File: src/rtl/register_bank_sb.sv
//============================================================================
// Module   : register_bank_sb
// Brief    : Decode-stage register bank with two combinational read ports,
//            a dedicated PC port, optional write bypass and a busy scoreboard.
// Revision : 1.0  initial release
//============================================================================
`default_nettype none

module register_bank_sb #(
    parameter int WIDTH  = 16,
    parameter int NREGS  = 8,
    parameter int AW     = 3,
    parameter int PC_IDX = 7,
    parameter int BYPASS = 1
) (
    input  logic             clk,
    input  logic             reset,
    input  logic [AW-1:0]    rd_addr1,
    input  logic [AW-1:0]    rd_addr2,
    output logic [WIDTH-1:0] rd_data1,
    output logic [WIDTH-1:0] rd_data2,
    output logic             equal,
    output logic             busy1,
    output logic             busy2,
    input  logic             wr_en,
    input  logic [AW-1:0]    wr_addr,
    input  logic [WIDTH-1:0] wr_data,
    input  logic             pc_wr_en,
    input  logic [WIDTH-1:0] pc_in,
    output logic [WIDTH-1:0] pc_out,
    input  logic             issue_en,
    input  logic [AW-1:0]    issue_addr,
    input  logic             flush
);

    localparam logic [AW-1:0] c_pcAddr = AW'(PC_IDX);

    logic [WIDTH-1:0] r_regFile [NREGS];
    logic [NREGS-1:0] r_busy;
    logic [NREGS-1:0] w_busyNext;

    // General write is applied after the PC write so it wins on a PC_IDX conflict.
    always_ff @(posedge clk or negedge reset) begin
        if (!reset) begin
            for (int i = 0; i < NREGS; i++) begin
                r_regFile[i] <= '0;
            end
        end else begin
            if (pc_wr_en) begin
                r_regFile[PC_IDX] <= pc_in;
            end
            if (wr_en) begin
                r_regFile[wr_addr] <= wr_data;
            end
        end
    end

    // A newly issued producer outranks a same-cycle writeback to its destination.
    always_comb begin
        w_busyNext = r_busy;
        for (int i = 0; i < NREGS; i++) begin
            if (flush) begin
                w_busyNext[i] = 1'b0;
            end else if (issue_en && (issue_addr == AW'(i))) begin
                w_busyNext[i] = 1'b1;
            end else if (wr_en && (wr_addr == AW'(i))) begin
                w_busyNext[i] = 1'b0;
            end
        end
    end

    always_ff @(posedge clk or negedge reset) begin
        if (!reset) begin
            r_busy <= '0;
        end else begin
            r_busy <= w_busyNext;
        end
    end

    generate
        if (BYPASS != 0) begin : g_bypass
            logic w_wrHit1;
            logic w_wrHit2;
            logic w_pcHit1;
            logic w_pcHit2;

            assign w_wrHit1 = wr_en && (wr_addr == rd_addr1);
            assign w_wrHit2 = wr_en && (wr_addr == rd_addr2);
            assign w_pcHit1 = pc_wr_en && (rd_addr1 == c_pcAddr);
            assign w_pcHit2 = pc_wr_en && (rd_addr2 == c_pcAddr);

            assign rd_data1 = w_wrHit1 ? wr_data :
                              w_pcHit1 ? pc_in   : r_regFile[rd_addr1];
            assign rd_data2 = w_wrHit2 ? wr_data :
                              w_pcHit2 ? pc_in   : r_regFile[rd_addr2];

            // A value being forwarded this cycle is already available.
            assign busy1 = r_busy[rd_addr1] && !w_wrHit1;
            assign busy2 = r_busy[rd_addr2] && !w_wrHit2;
        end else begin : g_noBypass
            assign rd_data1 = r_regFile[rd_addr1];
            assign rd_data2 = r_regFile[rd_addr2];
            assign busy1    = r_busy[rd_addr1];
            assign busy2    = r_busy[rd_addr2];
        end
    endgenerate

    assign equal  = (rd_data1 == rd_data2);
    assign pc_out = r_regFile[PC_IDX];

endmodule

`default_nettype wire

File: config.mk
export PLATFORM = ihp-sg13g2
export DESIGN_NAME = register_bank_sb
export DESIGN_NICKNAME = d
export VERILOG_FILES = /design/src/rtl/register_bank_sb.sv
export SDC_FILE = /design/constraint.sdc
export NUM_CORES = 1
export LEC_CHECK = 0
export ABC_CLOCK_PERIOD_IN_PS = 1550
export BUFFER_PORTS_ARGS = -buffer_cell sg13g2_buf_1
export CORE_ASPECT_RATIO = 1.75
export CORE_MARGIN = 20
export CORE_UTILIZATION = 60
export DETAILED_ROUTE_END_ITERATION = 7
export GPL_TIMING_DRIVEN = 0
export PLACE_DENSITY = 0.87
export SLEW_MARGIN = 15
export SYNTH_ARGS = -nofsm -noshare
export SYNTH_HDL_FRONTEND = slang
export SYNTH_SLANG_ARGS = --single-unit
File: constraint.sdc
create_clock -name clk -period 1.55 [get_ports clk]
set_input_delay 0.155 -clock clk [delete_from_list [all_inputs] [get_ports clk]]
set_output_delay 0.155 -clock clk [all_outputs]
set_load 0.05 [all_outputs]
# Yosys cells after proc, flatten, opt, wreduce, memory -nomap -nowiden
# Cells that the tools add are included.
totals:
  reg_bits: 136
  input_bits: 50
  output_inout_bits: 51
  elab_cells: 122
classes:
  n_lt_le_gt_ge: 6
  n_eq_ne: 19
  n_mux: 43
  n_bitwise: 3
  reduce_logical: 35
ops:
  columns: ["operator", "count"]
  rows:
  - ["2-to-1 mux 16 bit", 11]
  - ["bitwise mux 128 bit", 1]
  - ["binary-select mux 16 bit (select 3 bit)", 2]
  - ["demux 16 bit (select 3 bit)", 1]
  - ["equality test 3 bit, second input constant", 10]
  - ["2-to-1 mux 1 bit", 26]
  - ["nonzero test 3 bit", 8]
  - ["logical AND 1 bit", 23]
  - ["equality test 16 bit", 1]
  - ["equality test 3 x 2 -> 1 bit, second input constant", 4]
  - [">= comparator 4 bit, second input constant", 3]
  - ["NOT 3 -> 4 bit", 3]
  - ["< comparator 3 x 4 -> 1 bit, second input constant", 2]
  - ["binary-select mux 1 bit (select 3 bit)", 2]
  - ["equality test 3 x 1 -> 1 bit, second input constant", 2]
  - ["equality test 3 bit", 2]
  - ["zero test 3 bit", 2]
  - ["< comparator 4 x 1 -> 1 bit, second input constant", 1]
  - ["zero test 1 bit", 2]

# Depth between registers and ports, before layout
# Gate-level depths: netlist of the first run.
logic_depth:
  word_depth: 7
  ltp_mapped: 11
  depth_no_buf: 8

# Worst setup path before layout of the first run
# OpenSTA, ideal clock, no wires.
synth_path:
  kind: "input to output"
  startpoint: "in pc_wr_en"
  endpoint: "out equal"
  arrival_time_ns: 1.814
  path_slack_ns: -0.419
  path_stages: 10
  n_path_buf: 2
  path_cell_list: "buf_8 buf_8 nor2b_1 a21o_1 mux4_1 nor2_1 o21ai_1 xnor2_1 nand4_1 nor4_2"
synth_via:
  elab_chain_cells: 4
  elab_cells_between_ends: 7
  cone_classes: "eq/ne: 1; mux: 4; reduce/logical: 2"
synth_rtl:
  columns: ["element", "line", "source"]
  rows:
  - ["from (decl)", "28", "input logic pc_wr_en,"]
  - ["logical AND 1 bit", "89", "assign w_pcHit1 = pc_wr_en && (rd_addr1 == c_pcAddr);"]
  - ["2-to-1 mux 16 bit", "93", "w_pcHit1 ? pc_in : r_regFile[rd_addr1];"]
  - ["2-to-1 mux 16 bit", "92", "assign rd_data1 = w_wrHit1 ? wr_data :"]
  - ["named net rd_data1[0]", "20", "output logic [WIDTH-1:0] rd_data1,"]
  - ["equality test 16 bit", "108", "assign equal = (rd_data1 == rd_data2);"]
  - ["to (decl)", "22", "output logic equal,"]
# The timed path passes the listed nets, and every way through them passes these cells.

# Worst setup path in the final report of the first run
layout_path:
  startpoint: "reg r_regFile (netlist bit pc_out[3])"
  endpoint: "out equal"
layout_via:
  elab_chain_cells: 6
  elab_cells_between_ends: 11
  cone_classes: "eq/ne: 1; mux: 10"
layout_rtl:
  columns: ["element", "line", "source"]
  rows:
  - ["from (decl)", "38", "logic [WIDTH-1:0] r_regFile [NREGS];"]
  - ["from (signal, indexed assignment)", "50", "r_regFile[PC_IDX] <= pc_in;"]
  - ["from (signal, indexed assignment)", "53", "r_regFile[wr_addr] <= wr_data;"]
  - ["binary-select mux 16 bit (select 3 bit), on equally long branches", "93, 95", null]
  - ["2-to-1 mux 16 bit, on equally long branches (3 in series)", "93, 95", null]
  - ["2-to-1 mux 16 bit, on equally long branches", "92, 94", null]
  - ["equality test 16 bit *", "108", null]
# Every way passes the cells marked *; elsewhere a longest branch is shown, timed or not. The select of a mux whose other input is x is not followed.

==> metrics, run 1 <==
Worst Max-Slew Pin Slew 0.4833 ns; time the worst path needs with I/O delays and setup 2.241 ns; DRC violations left 0; kind of launch point of the worst setup path flip-flop; wire length reported by the detailed router 51.24 mm; maximum clock frequency 0.4461 GHz; IO Port Bufs 74; core area 24950 µm²; grt ovf 0; type of the tightest min-delay check in2reg; initial detailed-routing violation count 1224; worst-path maximum fanout 3; violated checks fanout limit, setup timing; unrepaired setup endpoints after global routing true; commonest cells after routing, fill and taps aside buf_1 (158), mux2_1 (156), dfrbpq_1 (127), buf_8 (83), mux4_1 (47); final routed wire length divided by cell count 53.49 µm; number of nets in the final layout 1002; number of primary I/O pins 101; number of synthesized register bits 136; internal power of the cells 0.01001 W; pin count of the biggest net entering global routing 17; H-tree level count 5; crit path max-delay cell type nor4_2; total clock buffers created by CTS 49; average size of a mapped cell 21.27 µm²; initial antenna violation count 0; cell family with most CP delay simple AND/OR/NAND/NOR gates; relative contribution of combinational cells to total power 21.6%; count of distinct cell types in the synthesized netlist 31; clock slew seen by the registers of the worst setup and hold paths 0.03 ns; CTS tree done; Net Count, Synth 768; Max Clock Skew 0 ns; count of TritonRoute iterations in the first routing pass 5; DP Area 16340 µm²; Psw 0.003403 W; power share of the clock group 33.5%; critical setup path kind reg2out; run status finished, violations left; pins over their fanout limit 1; Syn Std Cell Area 15280 µm²; vias in the first global route 7526; VDD IR max 11.27 mV; share of power burned in registers 44.9%; first-pass GRT wire length 66.74 mm; Clock Path Buffers 3; buffers and inverters on the worst path 1; detailed placer's ending HPWL 31.69 mm; number of maximum-capacitance violations 0; switching part of the total 25.38%; effective utilization at floorplan 61.23%; Area Overhead vs Synth 24.39%; gr usage total 15.70%; Placement Rows 55; clock latency at the later pin of the worst-skew pair 0.37 ns; cell mode on critical path o21ai_1; die outline area 40330 µm²; setup total negative slack -1.129 ns; endpoint arrival time on the critical path 2.09 ns; Final Wtd Congestion 0.5493; Well-Tap Cells 0; post-detailed-route via-to-cell ratio 8.594; synthesized instance count 718; Cell Pwr Density 705.8 nW/µm²; critical path endpoint category primary output; CTS Root Buffer Type buf_8; die width 160.6 µm; sinks on the clock net 136; leading cell type in the layout, fill and taps excluded buf_1; share of final-layout standard cells stronger than drive strength 1 21.61%; Largest stage delay, worst path 0.25 ns; min setup slack post-route -0.6914 ns; Die Y 251.1 µm; part of the Yosys area used for sequential elements 43.62%; fin. max-slew vios 0; total via count after detailed routing 8233; fraction of the cycle the final worst path needs 144.6%; # fillers 816; count of final hold-check violations 0; synth warn 1; slew margin rel. 80.73%; final-report setup violation count 12; antenna-violating nets left 0; Diodes inserted 0; reported leakage power 587.4 nW; data required time of the critical path 1.39 ns; final cell area excluding filler cells 19000 µm²; ordered cell list for the critical path nor2b_2, mux4_1, o21ai_1, o21ai_1, xor2_1, nor3_2, nand3_1, nor4_2, buf_8
==> worst register-to-register path, stage delays in order, from the launching register on <==
cell,delay [ns]
dfrbpq_1,0.19
nor2b_2,0.17
buf_1,0.11
o21ai_1,0.09
o21ai_1,0.08
==> registers in the layout (all words and copies together) (netlist names) <==
signal / cells
r_regFile: 112
r_busy: 8
pc_out: 16
==> cells in the mapped netlist <==
cell      instances  area share (%)
a21o_1            4            0.33
a21oi_1          42             2.5
a21oi_2           2            0.19
a221oi_1         10            0.95
a22oi_1          24             1.7
and2_1           11            0.65
and3_1            2            0.17
and4_1            2            0.19
buf_1            51             2.4
buf_16            5             1.5
buf_2            12            0.71
buf_4             5            0.48
buf_8            19             2.9
dfrbpq_1        136              44
inv_1            17            0.61
inv_2             2           0.095
mux2_1          160              19
mux2_2            1            0.13
mux4_1           47              12
nand2_1          32             1.5
nand2b_1          4            0.24
nand3_1           4            0.24
nand4_1           6            0.43
nor2_1           30             1.4
nor2b_1          19             1.1
nor3_2            1            0.11
nor4_2            1            0.14
o21ai_1          40             2.4
or2_1             7            0.42
xnor2_1          19             1.8
xor2_1            3            0.29
==> final cells by class <==
cell class,count,area [µm²],share of cell area (%)
multi-input combinational,471,7390,38.89
sequential,136,6679,35.15
timing repair buffer,183,1994,10.49
clock buffer,49,1504,7.916
buffer,92,1276,6.713
inverter,19,114.3,0.6016
clock inverter,8,43.55,0.2292
==> timing repair <==
item,in CTS,in global routing
endpoints found under the hold margin,3,3
hold buffers,2,2
pin swaps,21,25
endpoints found under the setup margin,35,30
resized for setup,120,68
setup buffers,31,24
==> final timing paths <==
path	startpoint	endpoint	slack, ns	depth (start not counted)
setup / recovery	pc_out[3]	equal	-0.69	9
hold / removal	flush	r_busy[0]	0.02	2
setup reg to reg	pc_out[5]	pc_out[5]	0.76	4
hold reg to reg	r_regFile[115]	r_regFile[115]	0.31	2
max in group asynchronous	reset	pc_out[10]	0.53	5
min in group asynchronous	reset	r_regFile[76]	0.34	3
==> logic make-up (layout without fill, tap and decap cells) <==
| group | count (synthesis) | after routing | share of synthesized area, % |
|---|---|---|---|
| multiplexers | 208 | 208 | 30.86 |
| flip-flops | 136 | 136 | 43.62 |
| AO/OA/AOI/OAI | 122 | 122 | 8.048 |
| AND/OR/NAND/NOR | 119 | 119 | 6.652 |
| buffers and inverters | 111 | 351 | 8.731 |
| XOR/XNOR | 22 | 22 | 2.091 |
==> metal layers <==
metal	share of wire (%)	wire (µm)	global-route usage (%)
Metal5	1.2	595	0
Metal4	22	11180	7.536
Metal3	35	18150	19.71
Metal2	42	21310	39.05
==> through the flow <==
stage               hold WS, ns  setup slack, ns  utilization, %  total power [W]  instances
finish                  0.01839          -0.6914           76.16          0.01341        958
floorplan                0.2520          -0.4116               -         0.007572        718
detailed placement       0.2927           -1.193           65.51         0.008273        865
global placement         0.2821           -1.933           63.38         0.008151        792
global route           0.008836          -0.7649           76.16          0.01361        958
CTS                    0.005828          -0.6078           74.34          0.01288        945
==> power groups by stage <==
stage          registers, W  clock network, W  logic, W
2_1_floorplan       0.00581                 0   0.00177
6_report            0.00602           0.00449   0.00290
3_5_place_dp        0.00593                 0   0.00234
5_1_grt             0.00605           0.00458   0.00298
3_3_place_gp        0.00594                 0   0.00221
4_1_cts             0.00592           0.00439   0.00256
(Power assumes the default switching activity.)
==> inputs of run 2 (changes only) <==
ABC_CLOCK_PERIOD_IN_PS = 2850   (was 1550)
CTS_CLUSTER_SIZE = 8   (was default)
clock period = 2.85 ns   (was 1.55 ns; I/O delays follow)
==> metrics, run 2 (synthesis gave the netlist of run 1 again) <==
final-report setup violation count 0; Psw 0.001667 W; number of nets in the final layout 967; kind of launch point of the worst setup path input port; buffers and inverters on the worst path 6; pins over their fanout limit 1; total via count after detailed routing 7576; fraction of the cycle the final worst path needs 98.40%; ordered cell list for the critical path buf_16, buf_1, and2_1, buf_8, buf_1, and3_1, buf_2, a221oi_1, a22oi_1, xnor2_1, nand4_1, nor4_2, buf_2; violated checks fanout limit; Max Clock Skew 0 ns; depth of the worst hold-timing path 2; share of power burned in registers 46.5%; H-tree level count 5; CTS Root Buffer Type buf_8; Post-Layout Cell Count 923; effective utilization at floorplan 61.23%; number of maximum-capacitance violations 0; vias in the first global route 7266; fin. max-slew vios 0; number of placed instances with taps included 866; initial antenna violation count 0; setup slack of the most critical reg-to-reg path 2.12 ns; Crit Reg-Reg Startpoint pc_out[7]; antenna-violating nets left 0; post-detailed-route via-to-cell ratio 8.208; r2r worst-path depth 3; relative contribution of combinational cells to total power 19.0%; cell family with most CP delay buffers and inverters; critical setup path kind in2out; Worst Max-Slew Pin Slew 0.4673 ns; number of primary I/O pins 101; Cell Pwr Density 388.6 nW/µm²; launch point of the worst hold path wr_data[7]; Clock Path Buffers 3; leading cell type in the layout, fill and taps excluded buf_1; wire length reported by the detailed router 43.20 mm; gr usage total 14.53%; maximum clock frequency 0.3566 GHz; worst-case hold path end point r_regFile[71]; initial detailed-routing violation count 674; Largest register FFs 112; # fillers 968; Final Wtd Congestion 0.5471; first-pass GRT wire length 62.13 mm; DRC violations left 0; Post-Route Hold Slack 0.1293 ns; endpoint arrival time on the critical path 2.52 ns; Reg with most FFs r_regFile; Die Y 251.1 µm; die width 160.6 µm; IO Port Bufs 74; internal power of the cells 0.005295 W; CTS tree done; total clock buffers created by CTS 49; utilization after layout 71.81%; clock latency at the later pin of the worst-skew pair 0.37 ns; VDD IR max 6.954 mV; Largest stage delay, worst path 0.26 ns; clock slew seen by the registers of the worst setup and hold paths 0.03 ns; slew margin rel. 81.36%; type of the tightest min-delay check in2reg; run status finished, violations left; switching part of the total 23.94%; detailed placer's ending HPWL 31.64 mm; share of final-layout standard cells stronger than drive strength 1 11.59%; sinks on the clock net 136; unrepaired setup endpoints after global routing false; commonest cells after routing, fill and taps aside buf_1 (189), mux2_1 (160), dfrbpq_1 (136), buf_8 (52), mux4_1 (47); Well-Tap Cells 0; count of TritonRoute iterations in the first routing pass 4; power share of the clock group 34.5%; final routed wire length divided by cell count 46.80 µm; reported leakage power 610.4 nW; worst-path maximum fanout 8; Crit Reg-Reg Endpoint pc_out[7]; grt ovf 0; Post CTS Setup Buffer Count 0; Area Overhead vs Synth 17.28%; count of final hold-check violations 0; crit path max-delay cell type buf_1; Diodes inserted 0; critical path endpoint category primary output; data required time of the critical path 2.57 ns; die outline area 40330 µm²; core area 24950 µm²; post-cts hold buffer count 0; pin count of the biggest net entering global routing 17; Placement Rows 55; time the worst path needs with I/O delays and setup 2.804 ns
-- run 2: changes by cell type in the layout (fill, tap and decap cells not counted), sizes merged --
cell	previous run	this run
buf	320	289
dlygate4sd3	4	0
-- run 2: final cells by class --
class	instances	area [µm²]	share of cell area (%)
multi-input combinational	471	7279	40.63
sequential	136	6662	37.19
clock buffer	49	1504	8.396
buffer	92	1227	6.846
timing repair buffer	148	1092	6.097
inverter	19	107.1	0.5975
clock inverter	8	43.55	0.2431
-- run 2: power groups by stage --
stage	registers [W]	logic, W	clock network, W
2_1_floorplan	0.00316	0.000960	0
3_3_place_gp	0.00323	0.00120	0
3_5_place_dp	0.00323	0.00127	0
4_1_cts	0.00322	0.00130	0.00238
5_1_grt	0.00326	0.00139	0.00247
6_report	0.00324	0.00132	0.00240
-- run 2: what timing repair did --
item                       4_1_cts  5_1_grt
resized for setup                5        5
pin swaps                        0        0
cloned                           0        0
setup endpoints to repair        1        1
-- run 2: worst max-delay path by stage --
stage                     start            end  slack [ns]  cells past startpoint
floorplan              pc_wr_en          equal        0.62                     10
global placement          reset  r_regFile[82]       -0.73                      1
detailed placement  rd_addr1[0]          equal       -0.15                     13
CTS                 rd_addr1[0]          equal        0.04                     13
global route        rd_addr1[1]          equal    0.000004                     11
finish              rd_addr2[1]          equal        0.05                     13
-- run 2: worst register-to-register path, stage delays in order, from the launching register on --
cell and delay (ns):
dfrbpq_1 0.20, nor2b_1 0.15, a21o_1 0.14, mux2_1 0.12
-- run 2: per-layer routing --
metal	routed length [µm]	GRT usage (%)	vias up	part of all wire [%]
Metal1	-	-	3166	-
Metal2	19060	37.16	3548	44
Metal3	15850	18.32	811	37
Metal4	8062	5.840	51	19
Metal5	224	0	-	0.52
-- run 2: metrics by stage --
step | power, W | TNS (ns) | worst slack, ns | instance area, µm²
6_report | 0.006962 | 0 | 0.04571 | 17920
5_1_grt | 0.007115 | 0 | 0.000004441 | 17920
4_1_cts | 0.006906 | 0 | 0.04275 | 17910
3_5_place_dp | 0.004500 | -0.1513 | -0.1513 | 16350
3_3_place_gp | 0.004433 | -91.71 | -0.7306 | 15810
2_1_floorplan | 0.004118 | 0 | 0.6215 | 15280
==> inputs of run 3 (changes only) <==
CORE_UTILIZATION = 64   (was 60)
PLACE_DENSITY = 0.92   (was 0.87)
==> metrics, run 3 (synthesis gave the netlist of run 1 again) <==
run status finished, violations left; violated checks fanout limit; fraction of the cycle the final worst path needs 99.94%; Final Wtd Congestion 0.5466; share of final-layout standard cells stronger than drive strength 1 11.39%; number of placed instances with taps included 864; ordered cell list for the critical path buf_1, buf_2, buf_1, buf_2, buf_1, or2_1, o21ai_1, a21oi_1, xnor2_1, nand4_1, nor4_2, buf_2; data required time of the critical path 2.57 ns; leading cell type in the layout, fill and taps excluded buf_1; Post-Layout Cell Count 922; CTS tree done; grt ovf 0; maximum clock frequency 0.3511 GHz; Well-Tap Cells 0; Area Overhead vs Synth 17.21%; Crit Reg-Reg Endpoint pc_out[1]; vias in the first global route 7714; worst-case hold path end point r_regFile[53]; number of maximum-capacitance violations 0; Max Clock Skew 0 ns; Worst Max-Slew Pin Slew 0.4690 ns; IO Port Bufs 74; critical path endpoint category primary output; die width 156.8 µm; die outline area 38310 µm²; clock latency at the later pin of the worst-skew pair 0.37 ns; min setup slack post-route 0.001617 ns; type of the tightest min-delay check in2reg; initial antenna violation count 0; slew margin rel. 81.30%; reported leakage power 513.6 nW; endpoint arrival time on the critical path 2.56 ns; count of final hold-check violations 0; commonest cells after routing, fill and taps aside buf_1 (190), mux2_1 (160), dfrbpq_1 (136), buf_8 (52), mux4_1 (47); count of TritonRoute iterations in the first routing pass 5; cell family with most CP delay buffers and inverters; setup slack of the most critical reg-to-reg path 2.08 ns; final cell area excluding filler cells 17900 µm²; CTS Root Buffer Type buf_8; first-pass GRT wire length 66.41 mm; sinks on the clock net 136; initial detailed-routing violation count 988; time the worst path needs with I/O delays and setup 2.848 ns; total via count after detailed routing 7874; Sequential Area 6662 µm²; wire length reported by the detailed router 47.12 mm; Clock Path Buffers 3; Placement Rows 53; # fillers 808; buffers and inverters on the worst path 6; final-report setup violation count 0; Die Y 244.4 µm; H-tree level count 5; core area 23270 µm²; detailed placer's ending HPWL 32.09 mm; r2r worst-path depth 4; Crit Reg-Reg Startpoint pc_out[1]; critical setup path kind in2out; gr usage total 16.60%; depth of the worst hold-timing path 2; DRC violations left 0; Cell Pwr Density 393.1 nW/µm²; fin. max-slew vios 0; number of nets in the final layout 966; VDD IR max 3.470 mV; effective utilization at floorplan 65.64%; antenna-violating nets left 0; number of primary I/O pins 101; kind of launch point of the worst setup path input port; Reg with most FFs r_regFile; crit path max-delay cell type buf_1; Largest register FFs 112; Largest stage delay, worst path 0.28 ns; final routed wire length divided by cell count 51.11 µm; Diodes inserted 0; post-detailed-route via-to-cell ratio 8.540; pin count of the biggest net entering global routing 17; total clock buffers created by CTS 49; post-cts hold buffer count 0; footprint of the multi-input gates 7279 µm²; clock slew seen by the registers of the worst setup and hold paths 0.02 ns; worst-path maximum fanout 8; launch point of the worst hold path wr_data[5]; pins over their fanout limit 1; DP Area 16340 µm²; Worst Setup Slack post-DPL -0.2020 ns
run 3: power breakdown:
group          internal [W]  switching [W]
Sequential          0.00303       0.000224
Combinational      0.000593       0.000764
Clock               0.00167       0.000753
Total               0.00530        0.00174
run 3: area by class of cell:
type | instances | share of cell area, %
buffer | 92 | 6.850
clock buffer | 49 | 8.401
clock inverter | 8 | 0.2432
inverter | 19 | 0.5979
multi-input combinational | 471 | 40.66
sequential | 136 | 37.21
timing repair buffer | 147 | 6.040
run 3: how the worst max path moves through the flow:
| stage | slack (ns) | startpoint | cells after the start | to |
|---|---|---|---|---|
| after floorplan | 0.62 | pc_wr_en | 10 | equal |
| after global placement | -0.76 | reset | 1 | pc_out[8] |
| after detailed placement | -0.20 | rd_addr1[0] | 13 | equal |
| after CTS | 0.07 | rd_addr2[1] | 14 | equal |
| after global routing | -0.03 | rd_addr1[1] | 12 | equal |
| final | 0.002 | rd_addr1[1] | 12 | equal |
run 3: timing repair:
item | in CTS | in global routing
endpoints found under the setup margin | 1 | 1
pin swaps | 1 | 1
gates resized for setup | 6 | 2
setup buffers | 0 | 1
run 3: through the flow:
step | util (%) | setup TNS, ns | hold WS, ns | power, W
3_5_place_dp | 70.19 | -0.2020 | 0.2914 | 0.004504
4_1_cts | 76.89 | 0 | 0.1142 | 0.006951
5_1_grt | 76.94 | -0.02537 | 0.1068 | 0.007165
2_1_floorplan | - | 0 | 0.2718 | 0.004118
3_3_place_gp | 67.95 | -95.42 | 0.2823 | 0.004431
6_report | 76.94 | 0 | 0.1296 | 0.007038
run 3: routing by layer:
layer	GRT usage (%)	wire, µm	vias up
Metal5	0	275	-
Metal4	8.765	10070	48
Metal3	20.88	17130	896
Metal2	40.02	19650	3767
Metal1	-	-	3163
